===== src/rtl/mem_arbiter_if.sv =====
// mem_arbiter_if
//   Bundles the two cache-side request/response channels and the main-memory
//   block port that mem_arbiter multiplexes between them.
//   Parameters: Word_Size (bits per word), Block_Size (words per block).
//   Signals:
//     I-cache : ic_read, ic_Addr -> ic_Data, ic_ready
//     D-cache : dc_read, dc_write, dc_Addr, dc_Wdata -> dc_Rdata, dc_ready
//     Memory  : Addr_Mem, read_Mem, write_Mem, Data_Mem_wr -> Data_Mem_rd, ready_mem
//     Status  : busy
//   Modports: slave  - the arbiter's view (serves caches, drives memory)
//             master - the environment's view (caches and memory)
interface mem_arbiter_if #(
  parameter int Word_Size  = 32,
  parameter int Block_Size = 4
);
  localparam int BLK_W = Word_Size * Block_Size;

  logic             ic_read;
  logic [31:0]      ic_Addr;
  logic [BLK_W-1:0] ic_Data;
  logic             ic_ready;

  logic             dc_read;
  logic             dc_write;
  logic [31:0]      dc_Addr;
  logic [BLK_W-1:0] dc_Wdata;
  logic [BLK_W-1:0] dc_Rdata;
  logic             dc_ready;

  logic [31:0]      Addr_Mem;
  logic             read_Mem;
  logic             write_Mem;
  logic [BLK_W-1:0] Data_Mem_wr;
  logic [BLK_W-1:0] Data_Mem_rd;
  logic             ready_mem;

  logic             busy;

  modport slave (
    input  ic_read, ic_Addr, dc_read, dc_write, dc_Addr, dc_Wdata,
           Data_Mem_rd, ready_mem,
    output ic_Data, ic_ready, dc_Rdata, dc_ready,
           Addr_Mem, read_Mem, write_Mem, Data_Mem_wr, busy
  );

  modport master (
    output ic_read, ic_Addr, dc_read, dc_write, dc_Addr, dc_Wdata,
           Data_Mem_rd, ready_mem,
    input  ic_Data, ic_ready, dc_Rdata, dc_ready,
           Addr_Mem, read_Mem, write_Mem, Data_Mem_wr, busy
  );
endinterface


===== src/rtl/mem_arbiter.sv =====
// mem_arbiter
//   Shares one main-memory block port between the instruction cache
//   (read-only) and the data cache (read/write). One request is latched at a
//   time, issued to memory, and completed with a one-cycle ready pulse to the
//   requester, followed by a one-cycle gap so the requester can drop its level.
//   Ports:
//     clk   - clock, rising edge
//     reset - synchronous, active-low
//     bus   - mem_arbiter_if.slave (cache channels, memory port, busy)
//   Configuration macro ROUND_ROBIN_EN:
//     defined   - contested arbitrations alternate, starting with the D-cache
//     undefined - the D-cache always wins a contested arbitration
module mem_arbiter #(
  parameter int Word_Size  = 32,
  parameter int Block_Size = 4
) (
  input  logic          clk,
  input  logic          reset,
  mem_arbiter_if.slave  bus
);
  localparam int BLK_W = Word_Size * Block_Size;
  // Clears the byte-within-block offset bits of an address.
  localparam logic [31:0] ADDR_MASK = ~(32'(BLK_W / 8) - 32'd1);

  typedef enum logic [2:0] {IDLE, ISSUE, WAIT_MEM, RESP, GAP} state_t;

  state_t           state_q, state_d;
  logic             sel_dc_q, sel_dc_d;     // 1: current access belongs to D-cache
  logic             op_wr_q, op_wr_d;       // 1: current access is a write
  logic [31:0]      addr_q, addr_d;         // block-aligned latched address
  logic [BLK_W-1:0] wdata_q, wdata_d;
  logic [BLK_W-1:0] ic_data_q, ic_data_d;
  logic [BLK_W-1:0] dc_rdata_q, dc_rdata_d;
`ifdef ROUND_ROBIN_EN
  logic             last_dc_q, last_dc_d;   // winner of last contested grant
`endif

  logic ic_req;
  logic dc_req;
  logic grant_dc;

  always_comb begin
    state_d    = state_q;
    sel_dc_d   = sel_dc_q;
    op_wr_d    = op_wr_q;
    addr_d     = addr_q;
    wdata_d    = wdata_q;
    ic_data_d  = ic_data_q;
    dc_rdata_d = dc_rdata_q;
`ifdef ROUND_ROBIN_EN
    last_dc_d  = last_dc_q;
`endif
    ic_req = bus.ic_read;
    dc_req = bus.dc_read | bus.dc_write;

`ifdef ROUND_ROBIN_EN
    // Only a contested arbitration consults or updates the history, so the
    // loser's follow-up lone grant does not flip the next tie-break.
    if (ic_req && dc_req) grant_dc = ~last_dc_q;
    else                  grant_dc = dc_req;
`else
    grant_dc = dc_req;
`endif

    case (state_q)
      IDLE: begin
        if (ic_req || dc_req) begin
          sel_dc_d = grant_dc;
          // read+write together from the D-cache is performed as a write
          op_wr_d  = grant_dc & bus.dc_write;
          addr_d   = (grant_dc ? bus.dc_Addr : bus.ic_Addr) & ADDR_MASK;
          wdata_d  = bus.dc_Wdata;
`ifdef ROUND_ROBIN_EN
          if (ic_req && dc_req) last_dc_d = grant_dc;
`endif
          state_d  = ISSUE;
        end
      end
      ISSUE: state_d = WAIT_MEM;
      WAIT_MEM: begin
        if (bus.ready_mem) begin
          if (!op_wr_q) begin
            if (sel_dc_q) dc_rdata_d = bus.Data_Mem_rd;
            else          ic_data_d  = bus.Data_Mem_rd;
          end
          state_d = RESP;
        end
      end
      RESP:    state_d = GAP;
      GAP:     state_d = IDLE;
      default: state_d = IDLE;
    endcase
  end

  always_ff @(posedge clk) begin
    if (!reset) begin
      state_q    <= IDLE;
      sel_dc_q   <= 1'b0;
      op_wr_q    <= 1'b0;
      addr_q     <= '0;
      wdata_q    <= '0;
      ic_data_q  <= '0;
      dc_rdata_q <= '0;
`ifdef ROUND_ROBIN_EN
      last_dc_q  <= 1'b0;
`endif
    end else begin
      state_q    <= state_d;
      sel_dc_q   <= sel_dc_d;
      op_wr_q    <= op_wr_d;
      addr_q     <= addr_d;
      wdata_q    <= wdata_d;
      ic_data_q  <= ic_data_d;
      dc_rdata_q <= dc_rdata_d;
`ifdef ROUND_ROBIN_EN
      last_dc_q  <= last_dc_d;
`endif
    end
  end

  // Strobes are held from ISSUE through WAIT_MEM and drop on entry to RESP.
  assign bus.read_Mem    = ((state_q == ISSUE) || (state_q == WAIT_MEM)) && !op_wr_q;
  assign bus.write_Mem   = ((state_q == ISSUE) || (state_q == WAIT_MEM)) &&  op_wr_q;
  assign bus.Addr_Mem    = addr_q;
  assign bus.Data_Mem_wr = wdata_q;
  assign bus.ic_Data     = ic_data_q;
  assign bus.dc_Rdata    = dc_rdata_q;
  assign bus.ic_ready    = (state_q == RESP) && !sel_dc_q;
  assign bus.dc_ready    = (state_q == RESP) &&  sel_dc_q;
  assign bus.busy        = (state_q != IDLE);
endmodule


===== src/flat_wrapper.sv =====
// flat-port wrapper written by rule: the top's interface ports become plain ports
module mem_arbiter_flat 
#(
  parameter int Word_Size  = 32,
  parameter int Block_Size = 4
)
  (clk, reset, bus_ic_read, bus_ic_Addr, bus_dc_read, bus_dc_write, bus_dc_Addr, bus_dc_Wdata, bus_Data_Mem_rd, bus_ready_mem, bus_ic_Data, bus_ic_ready, bus_dc_Rdata, bus_dc_ready, bus_Addr_Mem, bus_read_Mem, bus_write_Mem, bus_Data_Mem_wr, bus_busy);
  mem_arbiter_if #(.Word_Size(Word_Size), .Block_Size(Block_Size)) bus_i ();
  input  logic clk;
  input  logic reset;
  input wire logic [$bits(bus_i.ic_read)-1:0] bus_ic_read;
  input wire logic [$bits(bus_i.ic_Addr)-1:0] bus_ic_Addr;
  input wire logic [$bits(bus_i.dc_read)-1:0] bus_dc_read;
  input wire logic [$bits(bus_i.dc_write)-1:0] bus_dc_write;
  input wire logic [$bits(bus_i.dc_Addr)-1:0] bus_dc_Addr;
  input wire logic [$bits(bus_i.dc_Wdata)-1:0] bus_dc_Wdata;
  input wire logic [$bits(bus_i.Data_Mem_rd)-1:0] bus_Data_Mem_rd;
  input wire logic [$bits(bus_i.ready_mem)-1:0] bus_ready_mem;
  output wire logic [$bits(bus_i.ic_Data)-1:0] bus_ic_Data;
  output wire logic [$bits(bus_i.ic_ready)-1:0] bus_ic_ready;
  output wire logic [$bits(bus_i.dc_Rdata)-1:0] bus_dc_Rdata;
  output wire logic [$bits(bus_i.dc_ready)-1:0] bus_dc_ready;
  output wire logic [$bits(bus_i.Addr_Mem)-1:0] bus_Addr_Mem;
  output wire logic [$bits(bus_i.read_Mem)-1:0] bus_read_Mem;
  output wire logic [$bits(bus_i.write_Mem)-1:0] bus_write_Mem;
  output wire logic [$bits(bus_i.Data_Mem_wr)-1:0] bus_Data_Mem_wr;
  output wire logic [$bits(bus_i.busy)-1:0] bus_busy;
  assign bus_i.ic_read = bus_ic_read;
  assign bus_i.ic_Addr = bus_ic_Addr;
  assign bus_i.dc_read = bus_dc_read;
  assign bus_i.dc_write = bus_dc_write;
  assign bus_i.dc_Addr = bus_dc_Addr;
  assign bus_i.dc_Wdata = bus_dc_Wdata;
  assign bus_i.Data_Mem_rd = bus_Data_Mem_rd;
  assign bus_i.ready_mem = bus_ready_mem;
  assign bus_ic_Data = bus_i.ic_Data;
  assign bus_ic_ready = bus_i.ic_ready;
  assign bus_dc_Rdata = bus_i.dc_Rdata;
  assign bus_dc_ready = bus_i.dc_ready;
  assign bus_Addr_Mem = bus_i.Addr_Mem;
  assign bus_read_Mem = bus_i.read_Mem;
  assign bus_write_Mem = bus_i.write_Mem;
  assign bus_Data_Mem_wr = bus_i.Data_Mem_wr;
  assign bus_busy = bus_i.busy;
  mem_arbiter #(.Word_Size(Word_Size), .Block_Size(Block_Size)) u_core (.clk(clk), .reset(reset), .bus(bus_i));
endmodule

===== config.mk =====
export PLATFORM = ihp-sg13g2
export DESIGN_NAME = mem_arbiter_flat
export DESIGN_NICKNAME = d
export VERILOG_FILES = /design/src/rtl/mem_arbiter_if.sv /design/src/rtl/mem_arbiter.sv /design/src/flat_wrapper.sv
export SDC_FILE = /design/constraint.sdc
export NUM_CORES = 1
export LEC_CHECK = 0
export BUFFER_PORTS_ARGS = -buffer_cell sg13g2_buf_2
export CORE_MARGIN = 20
export CORE_UTILIZATION = 51
export DETAILED_ROUTE_END_ITERATION = 7
export PLACE_DENSITY = 0.95
export REMOVE_ABC_BUFFERS = 1
export SLEW_MARGIN = 20
export SYNTH_ARGS = -nofsm -noshare
export SYNTH_HDL_FRONTEND = slang
export SYNTH_SLANG_ARGS = --single-unit

===== constraint.sdc =====
create_clock -name clk -period 1.5 [get_ports clk]
set_input_delay 0.075 -clock clk [delete_from_list [all_inputs] [get_ports clk]]
set_output_delay 0.075 -clock clk [all_outputs]
set_load 0.005 [all_outputs]

==> qor.csv, run 1 <==
stage;metric;value;unit
status;status;completed;
floorplanning;ioPinCount;747;
placed_design;io_buffers;734;
grt;grt_max_degree;9;
pwr;p_clk_share;30.3;%
floorplanning;core;65300;µm²
routing;num_vias;22700;
synthesis;yosysSeqAreaShare;60.0;%
pwr;power.density;628;nW/µm²
cells_and_area;fin_nets;3607;
critical_path;crit_end;u_core.bus.Addr_Mem[28];
pwr;pwr-share-seq;52.9;%
grt;grt_pass1_wl;195000;µm
worst_hold_path;worst_hold_path_type;in -> reg;
placed_design;routabilityCongestion;0.699;
floorplanning;tapCellCount;0;
placed_design;dpl.hpwl;83900;µm
pwr;switchingPower;6.93;mW
floorplanning;start_util;52.2;%
timing;drv_slew;0;
timing;fmax;675;MHz
synthesis;yosysTopAreaCell;dfrbpq_1;
routing;drc;0;
floorplanning;die_area;89000;µm²
critical_path;worst_ep_required_time;1.73;ns
critical_path;cp-start-kind;register;
pwr;p_comb_share;16.9;%
floorplanning;fp.dieH;298;µm
routing;vias_per_cell;6.92;
clocking;htreeDepth;3;
routing;wire_per_inst;44.7;µm
synthesis;synth_area_leaders;dfrbpq_1 (60%), mux2_1 (9.7%), o21ai_1 (6.8%), nand3_1 (6.8%), nand2_1 (5.5%);
cells_and_area;areaGrowthSynthToFinish;48.8;%
cells_and_area;final_area;50600;µm²
timing;hold_viol;0;
timing;setup_slack;0.0180;ns
floorplanning;die_w;298;µm
critical_path;crit_path_max_fanout;8;
pwr;ir_drop;11000;µV
grt;grt_pass1_vias;20700;
timing;finClkSkew;0.0192;ns
grt;antenna_found_initial;1;
synthesis;synth_top_area_share;60.0;%
synthesis;yosysWarnings;1;
critical_path;rrSetupSlack;0.02;ns
clocking;cts_tree;done;
critical_path;worstSetupStartpoint;u_core.state_q[0];
cells_and_area;fill_cells;1988;
grt;overflow;0;
clocking;cts_sinks;417;
placed_design;dp_slack;-0.307;ns
synthesis;synthesis.area;34000;µm²
synthesis;syn_area_per_cell;19.8;µm²
timing;setup-violations-final;0;
timing;finalCritPeriodShare;98.8;%
timing;worst_pin_slew;0.321;ns
timing;period_minus_slack;1.48;ns
timing;drv_fanout;0;
job;drv_cap;0;
clocking;insertion_delay;0.36;ns
critical_path;worstReg2RegEnd;u_core.bus.Addr_Mem[28];
clocking;cts_buffers;62;
cells_and_area;final_cell_count_no_fill;3285;
pwr;p_leak;1480;nW
critical_path;ff2ff_path_depth;6;
floorplanning;row_count;67;
clocking;clockBufferDepth;3;
grt;grt.total_usage;20.0;%
timing;maxSlewHeadroom;87.2;%
pwr;swShare;21.8;%
synthesis;synth_cell_type_count;28;
synthesis;postSynthCellCount;1716;
placed_design;place_area;44000;µm²
pwr;total_power;31.8;mW
clocking;ctsRootBufferMaster;buf_8;
routing;ant_nets;0;
routing;drt_iter0_markers;3162;
critical_path;worstPathArrival;1.72;ns
routing;wl;147000;µm
cells_and_area;layout_commonest_cell;buf_2;
critical_path;end_kind;register;
clocking;clk_pin_slew_worst_paths;0.03;ns
critical_path;crit_type;reg -> reg;
placed_design;place_inst;2984;
pwr;intPower;24.9;mW
synthesis;synth_seq_cells;417;
cells_and_area;layout-drive-gt1-share;26.1;%
critical_path;reg2reg_from;u_core.state_q[0];
routing;dr.pass1.iters;5;
synthesis;synth_flop_cell;dfrbpq_1;
cells_and_area;layout_common_cells;buf_2 (761), tiehi (417), dfrbpq_1 (415);
-- routing by layer --
layer | global-route usage, % | vias up | routed length, µm
Metal2 | 48.7 | 10900 | 62800
Metal1 | - | 8906 | -
Metal5 | 0.223 | - | 888
Metal3 | 27.3 | 2753 | 57600
Metal4 | 6.70 | 142 | 25700
-- sequential cells by signal, indices dropped and copies added (netlist names) --
register	count
u_core.state_q	3
u_core.bus.ic_Data	128
u_core.bus.Addr_Mem	28
u_core.sel_dc_q	1
u_core.bus.Data_Mem_wr	128
u_core.op_wr_q	1
u_core.bus.dc_Rdata	128
-- synthesized netlist by cell type (3+ instances only) --
cell and count:
nand3_1 256, dfrbpq_1 417, buf_16 16, buf_2 42
mux2_2 3, buf_8 6, buf_4 15, mux2_1 182
nand2_1 259, nor3_1 3, o21ai_1 257, nor2_1 3
buf_1 82, and2_1 161
-- through the flow --
step / hold WS, ns / util [%] / TNS (ns)
3_5_place_dp: 0.249 / 67.4 / -4.59
2_1_floorplan: 0.162 / - / -1820.17
3_3_place_gp: 0.246 / 67.4 / 0
6_report: 0.0266 / 77.6 / 0
5_1_grt: -0.0234 / 77.6 / -0.0103
4_1_cts: 0.000546 / 77.3 / 0
-- power groups by stage --
| stage | Sequential (mW) | Clock (mW) | Combinational, mW |
|---|---|---|---|
| global route | 16.8 | 9.87 | 5.52 |
| global placement | 16.7 | 0 | 4.05 |
| floorplan | 16.7 | 0 | 2.69 |
| CTS | 16.7 | 9.27 | 4.82 |
| finish | 16.8 | 9.64 | 5.37 |
| detailed placement | 16.8 | 0 | 4.24 |
-- layout make-up --
class | count | area [µm²] | area share (%)
tie cells | 421 | 3060 | 6.03
diodes | 1 | 5.44 | 0.0107
clock inverters | 1 | 5.44 | 0.0107
clock buffers | 66 | 2800 | 5.52
multi-input cells | 1135 | 11600 | 22.8
flip-flops and latches | 417 | 20400 | 40.3
repair buffers | 1243 | 12800 | 25.3
inverters | 1 | 5.44 | 0.0107
-- cells by family (layout without fill, tap and decap cells) --
kind of cell | after synthesis | count (layout) | synth area share, %
multiplexers | 185 | 185 | 9.88
XOR/XNOR | 1 | 1 | 0.0426
other | 2 | 422 | 0.0426
flip-flops | 417 | 417 | 60.0
buffers and inverters | 162 | 1311 | 6.07
AND/OR/NAND/NOR | 691 | 691 | 17.1
AO/OA/AOI/OAI | 258 | 258 | 6.88
-- worst min-delay path by stage --
| stage | from | to | slack (ns) | cells past startpoint |
|---|---|---|---|---|
| finish | bus_dc_Wdata[87] | u_core.bus.Data_Mem_wr[87] | 0.03 | 3 |
| global route | bus_dc_Wdata[79] | u_core.bus.Data_Mem_wr[79] | -0.02 | 3 |
| global placement | bus_Data_Mem_rd[35] | u_core.bus.dc_Rdata[35] | 0.25 | 3 |
| floorplan | reset | u_core.bus.Addr_Mem[10] | 0.16 | 1 |
| CTS | bus_dc_Wdata[83] | u_core.bus.Data_Mem_wr[83] | 0.0005 | 3 |
| detailed placement | bus_Data_Mem_rd[40] | u_core.bus.dc_Rdata[40] | 0.25 | 3 |
-- critical path: stages, from the launching register on --
cell      delay (ns)
dfrbpq_1        0.24
nor3_2          0.14
nor2b_2         0.21
buf_8           0.14
buf_1           0.26
mux2_1          0.26
and2_1          0.12
-- repair_timing --
action,in CTS,in global routing
gates cloned,0,0
hold buffers,224,7
pin swaps,1,3
endpoints found under the setup margin,52,147
gates resized for setup,5,7
endpoints found under the hold margin,352,7
setup buffers,0,3
Note: power is estimated with default switching activity, not from simulation.
==> inputs of run 2 (changes only) <==
SETUP_SLACK_MARGIN = 0.2   (was unset)
==> qor.csv, run 2 (synthesis results as in run 1) <==
stage;metric;value;unit
pwr;power.density;627;nW/µm²
routing;drc;0;
timing;period_minus_slack;1.45;ns
critical_path;cp-start-kind;register;
clocking;cts_tree;done;
grt;antenna_found_initial;1;
floorplanning;ioPinCount;747;
critical_path;reg2reg_from;u_core.state_q[2];
routing;dr.pass1.iters;5;
timing;worst_pin_slew;0.274;ns
placed_design;place_inst;2984;
floorplanning;die_area;89000;µm²
timing;setup-violations-final;0;
critical_path;end_kind;register;
placed_design;dp_slack;-0.307;ns
pwr;ir_drop;12700;µV
placed_design;io_buffers;734;
timing;hold_ws;0.0346;ns
clocking;insertion_delay;0.36;ns
status;status;completed;
cells_and_area;layout_common_cells;buf_2 (776), tiehi (417), dfrbpq_1 (414);
placed_design;dpl.hpwl;83900;µm
floorplanning;fp.dieH;298;µm
critical_path;worstSetupStartpoint;u_core.state_q[2];
clocking;cts_sinks;417;
timing;setup_slack;0.0476;ns
floorplanning;row_count;67;
pwr;p_clk_share;30.0;%
timing;drv_fanout;0;
pwr;intPower;25.2;mW
timing;finalCritPeriodShare;96.8;%
timing;fmax;689;MHz
grt;grt.total_usage;20.3;%
clocking;htreeDepth;3;
cells_and_area;layout_commonest_cell;buf_2;
timing;finClkSkew;0.0155;ns
timing;hold_viol;0;
placed_design;routabilityCongestion;0.699;
clocking;clockBufferDepth;3;
grt;grt_pass1_wl;198000;µm
pwr;swShare;22.1;%
pwr;switchingPower;7.15;mW
job;drv_cap;0;
timing;rsz0062_at_grt;true;
clocking;ctsRootBufferMaster;buf_8;
cells_and_area;fin_util;79.2;%
cells_and_area;layout-drive-gt1-share;28.4;%
routing;wire_per_inst;47.2;µm
routing;vias_per_cell;7.09;
routing;wl;156000;µm
routing;drt_iter0_markers;3792;
floorplanning;start_util;52.2;%
grt;grt_pass1_vias;20800;
timing;drv_slew;0;
floorplanning;core;65300;µm²
clocking;clk_pin_slew_worst_paths;0.03;ns
grt;grt_max_degree;9;
pwr;p_comb_share;18.0;%
cells_and_area;final_cell_count_no_fill;3303;
critical_path;crit_type;reg -> reg;
cells_and_area;fin_nets;3625;
pwr;p_leak;1450;nW
routing;num_vias;23400;
grt;overflow;0;
clocking;cts_buffers;62;
worst_hold_path;worst_hold_path_type;in -> reg;
pwr;pwr-share-seq;52.0;%
worst_hold_path;hp-start;bus_dc_Wdata[6];
floorplanning;tapCellCount;0;
critical_path;worst_ep_required_time;1.68;ns
floorplanning;die_w;298;µm
timing;maxSlewHeadroom;89.1;%
critical_path;worstPathArrival;1.63;ns
routing;ant_nets;0;
critical_path;crit_path_max_fanout;8;
cells_and_area;areaGrowthSynthToFinish;51.8;%
==> run 2: cell types whose count changed in the layout (fill, tap and decap cells not counted), sizes merged <==
cell         previous run  this run
buf                  1078      1097
dlygate4sd3           231       230
==> run 2: final cells by class <==
class	count	area, µm²
sequential	417	20400
timing repair buffer	1261	13800
fill	1890	13600
multi-input combinational	1135	11600
tie	421	3060
clock buffer	66	2800
clock inverter	1	5.44
inverter	1	5.44
antenna	1	5.44
==> run 2: worst max-delay path, stage by stage, from the launching register on <==
cell,delay (ns)
dfrbpq_2,0.20
nand2b_1,0.10
nor4_2,0.17
buf_8,0.15
buf_2,0.16
buf_2,0.16
nand3_1,0.18
o21ai_1,0.15
==> run 2: stage by stage <==
stage	power, mW	cell area [µm²]	setup TNS (ns)
global placement	20.8	44000	0
floorplan	19.3	35000	-1820.17
detailed placement	21.0	44000	-4.59
CTS	30.9	50800	0
finish	32.4	51700	0
global route	32.7	51700	0
==> run 2: repair_timing <==
item / 4_1_cts / 5_1_grt
endpoints found under the setup margin: 289 / 308
endpoints found under the hold margin: 353 / 5
hold buffers: 225 / 5
gates resized for setup: 60 / 112
setup buffers: 10 / 11
pin swaps: 6 / 33
==> run 2: layer usage <==
metal | GRT usage (%) | vias up | routed length [µm]
Metal1 | - | 8935 | -
Metal2 | 49.9 | 11200 | 65100
Metal3 | 27.7 | 3069 | 60000
Metal4 | 6.56 | 201 | 29500
Metal5 | 0.219 | - | 1200
==> run 2: worst paths after layout <==
path / endpoint / slack (ns) / cells past startpoint
max reg2reg: u_core.bus.dc_Rdata[9] / 0.05 / 7
min reg2reg: u_core.bus.ic_Data[116] / 0.29 / 2
min: u_core.bus.Data_Mem_wr[6] / 0.03 / 3
max: u_core.bus.dc_Rdata[9] / 0.05 / 7
==> run 2: power by group through the flow <==
stage	combinational (mW)	sequential [mW]	clock [mW]
after floorplan	2.69	16.7	0
after global placement	4.05	16.7	0
after detailed placement	4.24	16.8	0
after CTS	4.96	16.7	9.27
after global routing	5.96	16.8	9.88
final	5.83	16.8	9.72
==> inputs of run 3 (changes only) <==
MAX_ROUTING_LAYER = Metal4   (was unset)
==> qor.csv, run 3 (synthesis results as in run 1) <==
stage;metric;value;unit
status;status;completed;
clocking;ctsRootBufferMaster;buf_8;
floorplanning;die_w;298;µm
pwr;total_power;32.6;mW
cells_and_area;fin_nets;3639;
routing;wire_per_inst;48.3;µm
pwr;power.density;628;nW/µm²
routing;vias_per_cell;7.20;
clocking;cts_tree;done;
timing;hold_ws;0.0268;ns
cells_and_area;layout_common_cells;buf_2 (780), tiehi (417), dfrbpq_1 (414);
floorplanning;fp.dieH;298;µm
placed_design;routabilityCongestion;0.888;
placed_design;dpl.hpwl;83900;µm
cells_and_area;layout_commonest_cell;buf_2;
critical_path;worstSetupStartpoint;u_core.state_q[2];
timing;setup_slack;0.0829;ns
worst_hold_path;hp-start;bus_dc_Wdata[71];
grt;grt_max_degree;9;
floorplanning;ioPinCount;747;
cells_and_area;seqCellArea;20400;µm²
timing;worst_pin_slew;0.346;ns
clocking;cts_sinks;417;
routing;drt_iter0_markers;3587;
cells_and_area;fill_cells;1876;
timing;maxSlewHeadroom;86.2;%
clocking;cts_buffers;62;
floorplanning;tapCellCount;0;
job;drv_cap;0;
critical_path;reg2reg_from;u_core.state_q[2];
timing;setup-tns-final;0;ns
timing;fmax;706;MHz
floorplanning;start_util;52.2;%
cells_and_area;final_area;52000;µm²
grt;grt_pass1_wl;199000;µm
routing;dr.pass1.iters;5;
routing;num_vias;23900;
timing;finalCritPeriodShare;94.5;%
timing;rsz0062_at_grt;true;
routing;ant_nets;0;
clocking;clk_pin_slew_worst_paths;0.03;ns
timing;drv_slew;0;
timing;setup-violations-final;0;
pwr;ir_drop;16800;µV
routing;drc;0;
pwr;p_leak;1440;nW
critical_path;crit_path_max_fanout;8;
timing;finClkSkew;0.0114;ns
timing;hold_viol;0;
cells_and_area;areaGrowthSynthToFinish;52.8;%
clocking;htreeDepth;3;
critical_path;crit_type;reg -> reg;
grt;grt_pass1_vias;21000;
critical_path;end_kind;register;
critical_path;worst_ep_required_time;1.70;ns
floorplanning;die_area;89000;µm²
cells_and_area;multi_input_area;11600;µm²
timing;period_minus_slack;1.42;ns
grt;overflow;0;
clocking;insertion_delay;0.36;ns
clocking;clockBufferDepth;3;
floorplanning;core;65300;µm²
placed_design;io_buffers;734;
floorplanning;row_count;67;
critical_path;worstPathArrival;1.62;ns
timing;drv_fanout;0;
routing;wl;160000;µm
critical_path;cp-start-kind;register;
grt;grt.total_usage;28.1;%
placed_design;dp_slack;-0.307;ns
grt;antenna_found_initial;2;
placed_design;place_area;44000;µm²
worst_hold_path;worst_hold_path_type;in -> reg;
cells_and_area;layout-drive-gt1-share;28.6;%
==> run 3: where the power goes <==
part	internal [mW]	total, mW	switching (mW)
registers	16.3	16.9	0.559
clock network	5.93	9.72	3.79
logic	3.13	6.07	2.93
total	25.4	32.6	7.28
==> run 3: layer usage <==
layer   vias to the layer above  wire, µm  track usage [%]
Metal1                     8963         -                -
Metal2                    11600     67700             50.4
Metal3                     3332     62700             27.9
Metal4                        0     29900             6.00
Metal5                        -         0                -
==> run 3: critical path, cell delays in order (launching register included) <==
cell	delay (ns)
dfrbpq_2	0.20
nand2b_1	0.11
nor4_2	0.17
buf_8	0.15
buf_2	0.16
buf_2	0.15
nand3_1	0.19
o21ai_1	0.12
==> run 3: final timing paths <==
| check | slack (ns) | to | cells past startpoint |
|---|---|---|---|
| setup / recovery | 0.08 | u_core.bus.dc_Rdata[80] | 7 |
| hold / removal | 0.03 | u_core.bus.Data_Mem_wr[71] | 3 |
| setup reg to reg | 0.08 | u_core.bus.dc_Rdata[80] | 7 |
| hold reg to reg | 0.29 | u_core.bus.ic_Data[116] | 2 |
==> run 3: cell type report <==
class	count	area share, %
inverters	1	0.0105
repair buffers	1275	27.2
diodes	2	0.0209
multi-input cells	1135	22.2
clock buffers	66	5.38
tie cells	421	5.88
clock inverters	1	0.0105
flip-flops and latches	417	39.3
==> run 3: what timing repair did <==
action	in CTS	in global routing
endpoints found under the hold margin	353	4
hold buffers	225	4
pin swaps	6	35
gates resized for setup	60	134
setup endpoints to repair	289	311
setup buffers	10	26
==> run 3: metrics by stage <==
step / utilization [%] / std cells
3_3_place_gp: 67.4 / 2981
2_1_floorplan: - / 1974
4_1_cts: 77.9 / 3286
3_5_place_dp: 67.4 / 2984
5_1_grt: 79.7 / 3318
6_report: 79.7 / 3318
